<file path="src/rtl/result_unloader_if.sv">
`default_nettype none
// ============================================================================
// Module      : result_unloader_if
// Description : Bundles the result-unloader data path: compute-side result
//               input, capture enable, raw host acknowledge and the queue view.
// Revision    : 1.0 - initial release
// ============================================================================
interface result_unloader_if #(
    parameter int WIDTH = 4,
    parameter int DEPTH = 4
);
    logic [WIDTH-1:0]         res_in;
    logic                     capture_en;
    logic                     ack_pin;
    logic [WIDTH-1:0]         dout;
    logic                     dout_valid;
    logic [$clog2(DEPTH):0]   level;
    logic                     overflow;

    // The environment drives results and the host acknowledge.
    modport master (
        output res_in,
        output capture_en,
        output ack_pin,
        input  dout,
        input  dout_valid,
        input  level,
        input  overflow
    );

    // The unloader consumes results and presents the queue head.
    modport slave (
        input  res_in,
        input  capture_en,
        input  ack_pin,
        output dout,
        output dout_valid,
        output level,
        output overflow
    );
endinterface
`default_nettype wire

</file>
<file path="src/rtl/result_unloader.sv">
`default_nettype none
// ============================================================================
// Module      : result_unloader
// Description : Queues every new compute result in a small FIFO and pops the
//               head on each rising edge of an asynchronous host acknowledge.
// Revision    : 1.0 - initial release
// ============================================================================
module result_unloader #(
    parameter int WIDTH       = 4,
    parameter int DEPTH       = 4,
    parameter int SYNC_STAGES = 2
) (
    input  wire logic          clk,
    input  wire logic          rst,
    result_unloader_if.slave   bus
);

    localparam int                 c_ptr_w    = $clog2(DEPTH);
    localparam int                 c_cnt_w    = c_ptr_w + 1;
    localparam logic [c_ptr_w-1:0] c_ptr_one  = c_ptr_w'(1);
    localparam logic [c_cnt_w-1:0] c_cnt_one  = c_cnt_w'(1);
    localparam logic [c_cnt_w-1:0] c_cnt_full = c_cnt_w'(DEPTH);

    logic [WIDTH-1:0]       res_q,      res_d;
    logic [SYNC_STAGES-1:0] sync_q,     sync_d;
    logic                   ack_prev_q, ack_prev_d;
    logic [c_ptr_w-1:0]     wr_ptr_q,   wr_ptr_d;
    logic [c_ptr_w-1:0]     rd_ptr_q,   rd_ptr_d;
    logic [c_cnt_w-1:0]     count_q,    count_d;
    logic                   overflow_q, overflow_d;
    logic [WIDTH-1:0]       mem_q [DEPTH];

    logic                   w_ack_sync;
    logic                   w_push_req;
    logic                   w_pop_req;
    logic                   w_push_acc;
    logic                   w_pop_acc;

    always_comb begin
        w_ack_sync = sync_q[SYNC_STAGES-1];
        w_push_req = bus.capture_en && (bus.res_in != res_q);
        w_pop_req  = w_ack_sync && !ack_prev_q;
        w_pop_acc  = w_pop_req && (count_q != '0);
        // A pop in the same cycle frees the slot, so a full queue still accepts.
        w_push_acc = w_push_req && ((count_q != c_cnt_full) || w_pop_acc);

        res_d      = bus.res_in;
        sync_d     = {sync_q[SYNC_STAGES-2:0], bus.ack_pin};
        ack_prev_d = w_ack_sync;
        wr_ptr_d   = wr_ptr_q;
        rd_ptr_d   = rd_ptr_q;
        count_d    = count_q;
        overflow_d = overflow_q;

        if (w_push_acc) begin
            wr_ptr_d = wr_ptr_q + c_ptr_one;
        end
        if (w_pop_acc) begin
            rd_ptr_d = rd_ptr_q + c_ptr_one;
        end
        if (w_push_acc && !w_pop_acc) begin
            count_d = count_q + c_cnt_one;
        end else if (w_pop_acc && !w_push_acc) begin
            count_d = count_q - c_cnt_one;
        end
        if (w_push_req && !w_push_acc) begin
            overflow_d = 1'b1;
        end
    end

    always_ff @(posedge clk) begin
        if (rst) begin
            res_q      <= '0;
            sync_q     <= '0;
            ack_prev_q <= 1'b0;
            wr_ptr_q   <= '0;
            rd_ptr_q   <= '0;
            count_q    <= '0;
            overflow_q <= 1'b0;
        end else begin
            res_q      <= res_d;
            sync_q     <= sync_d;
            ack_prev_q <= ack_prev_d;
            wr_ptr_q   <= wr_ptr_d;
            rd_ptr_q   <= rd_ptr_d;
            count_q    <= count_d;
            overflow_q <= overflow_d;
        end
    end

    // Storage is not reset; the output mux hides stale entries while empty.
    always_ff @(posedge clk) begin
        if (!rst && w_push_acc) begin
            mem_q[wr_ptr_q] <= bus.res_in;
        end
    end

    assign bus.dout       = (count_q != '0) ? mem_q[rd_ptr_q] : '0;
    assign bus.dout_valid = (count_q != '0);
    assign bus.level      = count_q;
    assign bus.overflow   = overflow_q;

endmodule
`default_nettype wire

</file>
<file path="src/flat_wrapper.sv">
// flat-port wrapper written by rule: the top's interface ports become plain ports
module result_unloader_flat 
#(
    parameter int WIDTH       = 4,
    parameter int DEPTH       = 4,
    parameter int SYNC_STAGES = 2
)
  (clk, rst, bus_res_in, bus_capture_en, bus_ack_pin, bus_dout, bus_dout_valid, bus_level, bus_overflow);
  result_unloader_if #(.WIDTH(WIDTH), .DEPTH(DEPTH)) bus_i ();
  input  wire logic clk;
  input  wire logic rst;
  input wire logic [$bits(bus_i.res_in)-1:0] bus_res_in;
  input wire logic [$bits(bus_i.capture_en)-1:0] bus_capture_en;
  input wire logic [$bits(bus_i.ack_pin)-1:0] bus_ack_pin;
  output wire logic [$bits(bus_i.dout)-1:0] bus_dout;
  output wire logic [$bits(bus_i.dout_valid)-1:0] bus_dout_valid;
  output wire logic [$bits(bus_i.level)-1:0] bus_level;
  output wire logic [$bits(bus_i.overflow)-1:0] bus_overflow;
  assign bus_i.res_in = bus_res_in;
  assign bus_i.capture_en = bus_capture_en;
  assign bus_i.ack_pin = bus_ack_pin;
  assign bus_dout = bus_i.dout;
  assign bus_dout_valid = bus_i.dout_valid;
  assign bus_level = bus_i.level;
  assign bus_overflow = bus_i.overflow;
  result_unloader #(.WIDTH(WIDTH), .DEPTH(DEPTH), .SYNC_STAGES(SYNC_STAGES)) u_core (.clk(clk), .rst(rst), .bus(bus_i));
endmodule
</file>
<file path="config.mk">
export PLATFORM = ihp-sg13g2
export DESIGN_NAME = result_unloader_flat
export DESIGN_NICKNAME = d
export VERILOG_FILES = /design/src/rtl/result_unloader_if.sv /design/src/rtl/result_unloader.sv /design/src/flat_wrapper.sv
export SDC_FILE = /design/constraint.sdc
export NUM_CORES = 1
export LEC_CHECK = 0
export BUFFER_PORTS_ARGS = -buffer_cell sg13g2_buf_2
export CAP_MARGIN = 20
export CELL_PAD_IN_SITES_DETAIL_PLACEMENT = 0
export CELL_PAD_IN_SITES_GLOBAL_PLACEMENT = 1
export CORE_MARGIN = 20
export CORE_UTILIZATION = 50
export DETAILED_ROUTE_END_ITERATION = 16
export PLACE_DENSITY = 0.89
export SYNTH_ARGS = -nofsm -noshare
export SYNTH_HDL_FRONTEND = slang
export SYNTH_SLANG_ARGS = --single-unit
</file>
<file path="constraint.sdc">
create_clock -name clk -period 2.55 [get_ports clk]
set_input_delay 0.3825 -clock clk [delete_from_list [all_inputs] [get_ports clk]]
set_output_delay 0.3825 -clock clk [all_outputs]
set_load 0.02 [all_outputs]
</file>
==> out/results.ini, run 1 <==
[floorplan]
start_util_pct=52.9
fp.dieH_um=116
ios=17
core_area_um2=5410
nWellTaps=0
die_x_um=116
rows=19
dieArea_um2=13400

[critical_path]
slowest_delay_ps=350
critical_path_class=reg2out
path_delay_family=simple AND/OR/NAND/NOR gates
cp-start-kind=flip-flop
cp_max_fo=8
path_buf_inv=1
end_kind=primary output
cpMaxStageDelayCell=nor3_1
crit_path_cell_trace=nor3_1, nor2b_1, buf_2
required_ps=2170
critical_path_arrival_ps=1030

[cts]
cts_resized=0
clk_pin_slew_ps=40
holdBufCountCts=0
ctsLongestPathBuffers=2
clock-sinks=33
cts.htree.levels=3
cts_tree=built
cts_setup_buffers=0
clock_latency_ps=220
cts.root.buffer_cell=buf_4
cts_buffers=9

[finish]
design_area_um2=3360
n_antenna_cell=0
nets=199
fin_util_pct=62.1
area_growth_pct=17.3
layout-drive-gt1-share_pct=15.8

[power]
vdd_drop_max_uv=2150
leakage_nw=144
internal-power_mw=1.05
comb_power_share_pct=12.1
p_clk_share_pct=20.8
switchingPower_mw=0.225
seqPwrFrac_pct=67.1
cellPowerDensity_nw_per_um2=380
p_sw_share_pct=17.6

[sta]
hold_viol_final=0
setup_viol=0
fmax_ghz=0.710
maxSlewHeadroom_pct=84.1
max_slew.worst_pin.slew_ps=399
rsz0062_at_grt=no
fin_setup_tns_ps=0
fin_worst_skew_ps=5.19
drv_slew=0
finalWorstSetupSlack_ps=1140
layout_min_cycle_time_ps=1410
drv_fanout=0
fin_crit_sh_pct=55.3

[synth]
syn_inst=136
ys_warn_count=1
synth_top_area_share_pct=56.4
ys_seq_elements=33
netlist_area_um2=2860
syn_area_per_cell_um2=21.1
synth_top_area_cell=dfrbpq_1
ys_top_cells_by_area=dfrbpq_1 (56%), mux2_1 (7.6%), mux4_1 (5.3%), nor2_1 (3.8%), nor2b_1 (3.8%)
synth-seq-area-share_pct=56.4
yosysUniqueCellTypes=28

[routing]
drtPass1Iterations=4
vias=1049
wl_per_cell_um=21.6
post-route-drc-count=0
viasPerCell=5.35
routed_wl_mm=4.24
ant_nets=0
drtIter0Drc=41

[global_route]
grt_busiest_layer=Metal2
grt-ovfl-total=0
grtUsageTotal_pct=4.82
grt_pass1_wl_mm=6.88
grt_max_degree=9
antenna_found_initial=0
use_metal3_pct=7.92
grtUsagemetal4_pct=0
grtUsagemetal2_pct=11.8
grt_pass1_vias=1129

[place]
gp_congestion=0.488
hpwlAfterDp_mm=3.26
placed_cell_area_um2=3190
post-place-ws_ps=940
port_buffers=16

[worst_hold_path]
hold_path_class=reg2reg

[outcome]
status=complete, no violations

[run]
maxCapViolations=0

[sequential cells by signal (all words and copies together), names as in the netlist, named ones only]
signal and cells:
u_core.rd_ptr_q 2, u_core.bus.level 3, u_core.bus.overflow 1, u_core.ack_prev_q 1, u_core.wr_ptr_q 2, u_core.sync_q 2
u_core.res_q 4, u_core.mem_q 16
[cell usage after synthesis (all sizes together)]
master,n
a221oi,2
and2,2
nand3,5
nor2,15
mux2,16
nand2b,1
dfrbpq,33
or2,1
mux4,4
xor2,1
a21o,2
nand2,2
nor3,4
a21oi,1
o21ai,3
or4,2
and3,2
nor2b,12
buf,9
inv,7
xnor2,6
and4,3
nand4,2
tiehi,1
[placed cells by master, fill, tap and decap left out, drive strengths merged, types with 5 or more instances in the layout]
master,count
nor2,15
tiehi,33
inv,14
nand3,5
mux2,16
buf,30
nor2b,12
xnor2,6
dfrbpq,33
[final timing paths]
path / end / startpoint / cells after the start / slack [ps]
hold / removal: u_core.sync_q[1] / u_core.sync_q[0] / 1 / 270
setup reg to reg: u_core.mem_q[1][1] / u_core.res_q[3] / 5 / 1250
setup / recovery: bus_dout[2] / u_core.bus.level[2] / 3 / 1140
hold reg to reg: u_core.sync_q[1] / u_core.sync_q[0] / 1 / 270
[metal layers]
| metal | share of wire, % | routed length [um] | up-vias |
|---|---|---|---|
| Metal1 | - | - | 578 |
| Metal2 | 54 | 2310 | 457 |
| Metal3 | 44 | 1870 | 14 |
| Metal4 | 1.7 | 70 | 0 |
| Metal5 | 0 | 0 | - |
[power by group through the flow]
| stage | combinational [mW] | sequential [mW] | clock (mW) |
|---|---|---|---|
| 6_report | 0.154 | 0.857 | 0.266 |
| 5_1_grt | 0.168 | 0.863 | 0.292 |
| 4_1_cts | 0.155 | 0.858 | 0.273 |
| 3_5_place_dp | 0.154 | 0.866 | 0 |
| 3_3_place_gp | 0.151 | 0.863 | 0 |
| 2_1_floorplan | 0.123 | 0.850 | 0 |
[metrics by stage]
| step | instances | hold WS, ps | power (mW) |
|---|---|---|---|
| global placement | 180 | 253 | 1.01 |
| detailed placement | 180 | 260 | 1.02 |
| global route | 196 | 286 | 1.32 |
| CTS | 196 | 271 | 1.29 |
| finish | 196 | 270 | 1.28 |
| floorplan | 168 | 246 | 0.973 |
[final cells by class]
cell class	instances	area [um^2]
fill	276	2050
sequential	33	1620
multi-input combinational	86	1120
tie	33	240
timing repair buffer	21	181
clock buffer	9	131
clock inverter	7	38.1
inverter	7	38.1
[kinds of logic after synthesis]
group,share of synthesized area [%]
xor+xnor,3.55
compound gates,3.17
buf+inv,4.37
flops,56.4
other cells,0.253
mux,15.7
simple gates,16.5
Power figures use the tool's default switching activity.
==> run 2, diff against run 1 <==
Settings changed: CORE_ASPECT_RATIO set to 1.5, CORE_UTILIZATION 50 to 43, PLACE_DENSITY 0.89 to 0.82.
Clock period 2.55 ns to 1.18 ns, I/O delays scaled along.
==> run 2 against run 1 <==
Against the previous run:
- the run now ends with setup timing unresolved
- worst hold slack lost 160 ps
- die area grew 12%
- critical endpoint is now u_core.bus.level[2]
- register-to-register slack lost 1300 ps
- first-iteration DRC count grew to 2.7 times the previous value
- largest power group unchanged
- utilization shrank 4.8 points
- sequential cell count is the same
- critical path depth grew 4
- highest routed layer unchanged
- non-clock buffer count grew 22
- cell count grew 11%
- critical path type is now reg2reg
==> out/results.ini, run 2 (same netlist as run 1, synthesis figures left out) <==
[sta]
max_slew.worst_pin.slew_ps=184  ; -215 ps
fin_crit_sh_pct=103
setup_viol=6  ; +6
finalWorstSetupSlack_ps=-39.6  ; -1180 ps
rsz0062_at_grt=yes
fmax_ghz=0.820
hold_viol_final=0  ; unchanged
layout_min_cycle_time_ps=1220
maxSlewHeadroom_pct=92.7  ; +8.6 points
drv_slew=0  ; unchanged
fin_worst_skew_ps=5.51  ; +0.317 ps
drv_fanout=0  ; unchanged

[run]
maxCapViolations=0  ; unchanged

[critical_path]
worstReg2RegEnd=u_core.bus.level[2]
cpMaxStageDelayCell=nand4_1
required_ps=1260  ; -910 ps
r2r_start=u_core.res_q[0]
critical_path_class=reg2reg
r2r_cells=7  ; +2
crit_path_cell_trace=xnor2_1, nand4_1, buf_2, buf_8, and4_2, a21o_1, a221oi_1
reg2reg_slack_ps=-40  ; -1290 ps
cp_max_fo=4  ; -4
slowest_delay_ps=210  ; -140 ps
critical_path_arrival_ps=1300  ; +270 ps
end_kind=flip-flop
cp-start-kind=flip-flop

[worst_hold_path]
hold_path_depth=2  ; +1
hold_path_class=in2reg
min_to=u_core.sync_q[0]
holdCritStartpoint=bus_ack_pin

[cts]
clock-sinks=33  ; unchanged
cts_buffers=9  ; unchanged
cts.root.buffer_cell=buf_4
cts_tree=built
clk_pin_slew_ps=40  ; about the same
ctsLongestPathBuffers=2  ; unchanged
holdBufCountCts=0  ; unchanged
clock_latency_ps=220  ; about the same
cts.htree.levels=3  ; unchanged

[power]
cellPowerDensity_nw_per_um2=776  ; +100%
leakage_nw=180  ; +25%
vdd_drop_max_uv=4510  ; +110%

[place]
dp.cells=197  ; +9.4%
port_buffers=16  ; unchanged
placed_cell_area_um2=3340  ; +4.6%
hpwlAfterDp_mm=3.60  ; +10%
gp_congestion=0.480  ; -1.6%

[finish]
fillCellCount=359  ; +30%
largest-register=u_core.mem_q
nets=221  ; +11%
area_growth_pct=25.1
n_antenna_cell=0  ; unchanged
finish.cell_count_without_fillers=218  ; +11%
final_cell_mix=tiehi (33), dfrbpq_1 (32), buf_2 (20)
design_area_um2=3580  ; +6.6%
largest_reg_flops=16  ; unchanged
layout-drive-gt1-share_pct=19.3  ; +3.4 points
final_common_cell=tiehi

[routing]
metal2Wirelength_mm=2.68  ; +16%
viasPerCell=5.31  ; -0.75%
metal3WireLength_mm=1.94  ; +4.2%
drtPass1Iterations=4  ; unchanged
drtIter0Drc=110  ; +170%
ant_nets=0  ; unchanged
vias=1158  ; +10%
post-route-drc-count=0  ; unchanged
routed_wl_mm=4.72  ; +11%
wl_per_cell_um=21.7  ; +0.15%
wl_metal4_um=102  ; +46%

[floorplan]
fp.dieH_um=140  ; +21%
dieArea_um2=14900  ; +12%
ios=17  ; unchanged
nWellTaps=0  ; unchanged
rows=25  ; +6
die_x_um=107  ; -7.8%
core_area_um2=6260  ; +16%
start_util_pct=45.8  ; -7.2 points

[global_route]
grt_pass1_vias=1232  ; +9.1%
antenna_found_initial=0  ; unchanged
grt-ovfl-total=0  ; unchanged
grt_max_degree=9  ; unchanged
grt_pass1_wl_mm=7.66  ; +11%
grtUsageTotal_pct=4.87  ; +0.057 points

[outcome]
violations=setup timing
status=finished with violations

==> run 2: cell count changes in the layout (fill, tap and decap cells not counted), sizes merged <==
cell,previous run,this run
buf,30,52
==> run 2: worst max-delay path: cells and delay by family, from the launching register on <==
| kind | cells | cell delay [ps] |
|---|---|---|
| buf+inv | 2 | 230 |
| compound gates | 2 | 240 |
| flops | 1 | 190 |
| xor+xnor | 1 | 100 |
| simple gates | 2 | 320 |
==> run 2: per-stage QoR <==
| stage | setup TNS (ps) | total power [mW] | hold slack [ps] | setup WS [ps] | utilization, % |
|---|---|---|---|---|---|
| after floorplan | 0 | 2.10 | 246 | 7.76 | - |
| after global placement | -89.8 | 2.20 | 248 | -29.5 | 53.3 |
| after detailed placement | -274 | 2.22 | 265 | -78.3 | 53.3 |
| after CTS | -13.2 | 2.79 | 96.1 | -13.2 | 56.2 |
| after global routing | -729 | 2.89 | 90.2 | -108 | 57.2 |
| final | -96.4 | 2.78 | 107 | -39.6 | 57.2 |
==> run 2: where the power goes <==
group / internal, mW / switching, mW / total (mW)
sequential: 1.78 / 0.0691 / 1.84
clock: 0.297 / 0.268 / 0.565
combinational: 0.224 / 0.146 / 0.370
==> run 2: cell type report <==
| cell class | instances | area, um^2 | area share, % |
|---|---|---|---|
| Timing Repair Buffer | 43 | 396 | 11.0 |
| Inverter | 7 | 38.1 | 1.06 |
| Multi-Input combinational cell | 86 | 1120 | 31.3 |
| Tie cell | 33 | 240 | 6.68 |
| Sequential cell | 33 | 1620 | 45.2 |
| Clock inverter | 7 | 38.1 | 1.06 |
| Clock buffer | 9 | 131 | 3.65 |
==> run 2: what timing repair did <==
action / in CTS / in global routing
resized for setup: 2 / 7
setup buffers: 0 / 5
pin swaps: 0 / 8
endpoints found under the setup margin: 6 / 11
hold endpoints to repair: 0 / 0
==> run 2: metal layers <==
metal | GRT usage, % | part of all wire (%)
Metal5 | 0 | 0
Metal4 | 0.0965 | 2.2
Metal3 | 7.14 | 41
Metal2 | 12.9 | 57
==> run 2: how the worst max path moves through the flow <==
stage,start,end,slack [ps],cells after the start
3_5_place_dp,bus_res_in[1],u_core.bus.level[2],-80,8
2_1_floorplan,u_core.bus.level[1],u_core.mem_q[3][1],8,7
6_report,u_core.res_q[0],u_core.bus.level[2],-40,7
5_1_grt,u_core.res_q[0],u_core.bus.level[2],-110,7
3_3_place_gp,bus_res_in[1],u_core.bus.level[2],-30,8
4_1_cts,u_core.res_q[2],u_core.bus.level[2],-10,7
==> run 3, diff against run 2 <==
Settings changed: CORE_UTILIZATION 43 to 48, PLACE_DENSITY 0.82 to 0.86.
Clock period 1.18 ns to 1.2 ns, I/O delays scaled along.
==> run 3 against run 2 <==
Against the previous run:
- the run now ends clean
- register-to-register slack improved by 60 ps
- first-iteration DRC count is 40% lower
- sequential cell count unchanged
- via count decreased by 3.3%
- critical path depth stayed put
- largest power group unchanged
==> out/results.ini, run 3 (same netlist as run 1, synthesis figures left out) <==
[finish]
fillCellCount=308  ; -14%
largest_reg_flops=16  ; unchanged
nets=215  ; -2.7%
seq_area_um2=1620  ; unchanged
final_cell_mix=tiehi (33), dfrbpq_1 (32), buf_2 (21)
fin_util_pct=61.5  ; +4.3 points
largest-register=u_core.mem_q
area_growth_pct=22.5
n_antenna_cell=0  ; unchanged
multi_input_comb_area_um2=1120  ; unchanged
layout-drive-gt1-share_pct=19.3  ; +0.074 points
final_common_cell=tiehi
design_area_um2=3510  ; -2.1%

[cts]
cts_buffers=9  ; unchanged
clock-sinks=33  ; unchanged
cts_tree=built
clock_latency_ps=220  ; about the same
holdBufCountCts=0  ; unchanged
clk_pin_slew_ps=40  ; about the same
ctsLongestPathBuffers=2  ; unchanged
cts.root.buffer_cell=buf_4
cts.htree.levels=3  ; unchanged

[global_route]
antenna_found_initial=0  ; unchanged
grt_busiest_layer=Metal2
grt_pass1_wl_mm=7.09  ; -7.4%
grt_max_degree=9  ; unchanged
use_metal3_pct=7.14  ; unchanged
grtUsagemetal2_pct=13.4  ; +0.47 points
grtUsagemetal4_pct=0  ; -0.096 points
grt-ovfl-total=0  ; unchanged
grt_pass1_vias=1158  ; -6.0%
grtUsageTotal_pct=4.90  ; +0.026 points

[outcome]
status=complete, no violations

[sta]
max_slew.worst_pin.slew_ps=168  ; -15.5 ps
fin_crit_sh_pct=98.4  ; -5.0 points
fin_setup_tns_ps=0  ; +96.4 ps
drv_fanout=0  ; unchanged
rsz0062_at_grt=yes
fin_worst_skew_ps=4.10  ; -1.41 ps
drv_slew=0  ; unchanged
layout_min_cycle_time_ps=1180  ; -39.1 ps
hold_viol_final=0  ; unchanged
setup_viol=0  ; -6
maxSlewHeadroom_pct=93.3  ; +0.62 points
fmax_ghz=0.847  ; +3.3%

[critical_path]
required_ps=1280  ; +20 ps
critical_path_class=reg2reg
end_kind=flip-flop
cp_max_fo=4  ; unchanged
cp-start-kind=flip-flop
critical_path_arrival_ps=1260  ; -40 ps

[floorplan]
dieArea_um2=13900  ; -7.0%
die_x_um=103  ; -3.3%
core_area_um2=5700  ; -8.9%
rows=24  ; -4.0%
start_util_pct=50.2  ; +4.5 points
ios=17  ; unchanged
nWellTaps=0  ; unchanged
fp.dieH_um=135  ; -3.8%

[place]
gp_congestion=0.479  ; -0.23%
port_buffers=16  ; unchanged
placed_cell_area_um2=3310  ; -0.87%
hpwlAfterDp_mm=3.49  ; -3.1%

[power]
p_total_mw=2.72  ; -2.2%
vdd_drop_max_uv=3940  ; -13%
cellPowerDensity_nw_per_um2=775  ; -0.15%
leakage_nw=152  ; -16%

[routing]
drtIter0Drc=66  ; -40%
routed_wl_mm=4.44  ; -6.0%
vias=1120  ; -3.3%
wl_per_cell_um=20.9  ; -3.4%
drtPass1Iterations=4  ; unchanged
post-route-drc-count=0  ; unchanged
viasPerCell=5.28  ; -0.54%
ant_nets=0  ; unchanged

[run]
maxCapViolations=0  ; unchanged

[worst_hold_path]
hold_path_class=in2reg

-- run 3: path summary, 6_finish.rpt --
kind                            cells past startpoint  slack, ps        startpoint                   to
worst max-delay path                                7         20   u_core.res_q[3]  u_core.bus.level[2]
worst min-delay path                                2        110       bus_ack_pin     u_core.sync_q[0]
worst max register to register                      7         20   u_core.res_q[3]  u_core.bus.level[2]
worst min register to register                      1        260  u_core.sync_q[0]     u_core.sync_q[1]
-- run 3: what timing repair did --
action | in CTS | in global routing
endpoints found under the setup margin | 6 | 15
setup buffers | 1 | 1
gates cloned | 0 | 0
gates resized for setup | 3 | 4
pin swaps | 3 | 1
-- run 3: metrics by stage --
stage / instances / hold WS, ps / setup WS (ps)
global route: 212 / 91.1 / -43.9
global placement: 194 / 249 / -26.1
detailed placement: 194 / 257 / -91.2
finish: 212 / 109 / 19.5
CTS: 211 / 102 / 5.15
floorplan: 168 / 246 / 27.8
-- run 3: layout make-up --
type	count	area share, %
clock buffers	9	3.72
clock inverters	7	1.09
inverters	7	1.09
multi-input cells	86	32.0
flip-flops and latches	33	46.1
tie cells	33	6.83
repair buffers	37	9.15
-- run 3: report_power, final --
group	internal [mW]	switching, mW
Combinational	0.212	0.137
Sequential	1.75	0.0695
Clock	0.292	0.262
Total	2.25	0.469
-- run 3: worst max-delay path, cell delays in order (launching register included) --
cell	delay (ps)
dfrbpq_1	190
xnor2_1	90
nand4_1	180
buf_2	130
buf_2	90
and4_2	110
a21o_1	120
a221oi_1	130
-- run 3: layer usage --
layer	vias to the layer above	wire length [um]
Metal3	17	1880
Metal1	611	-
Metal5	-	0
Metal2	492	2510
Metal4	0	51
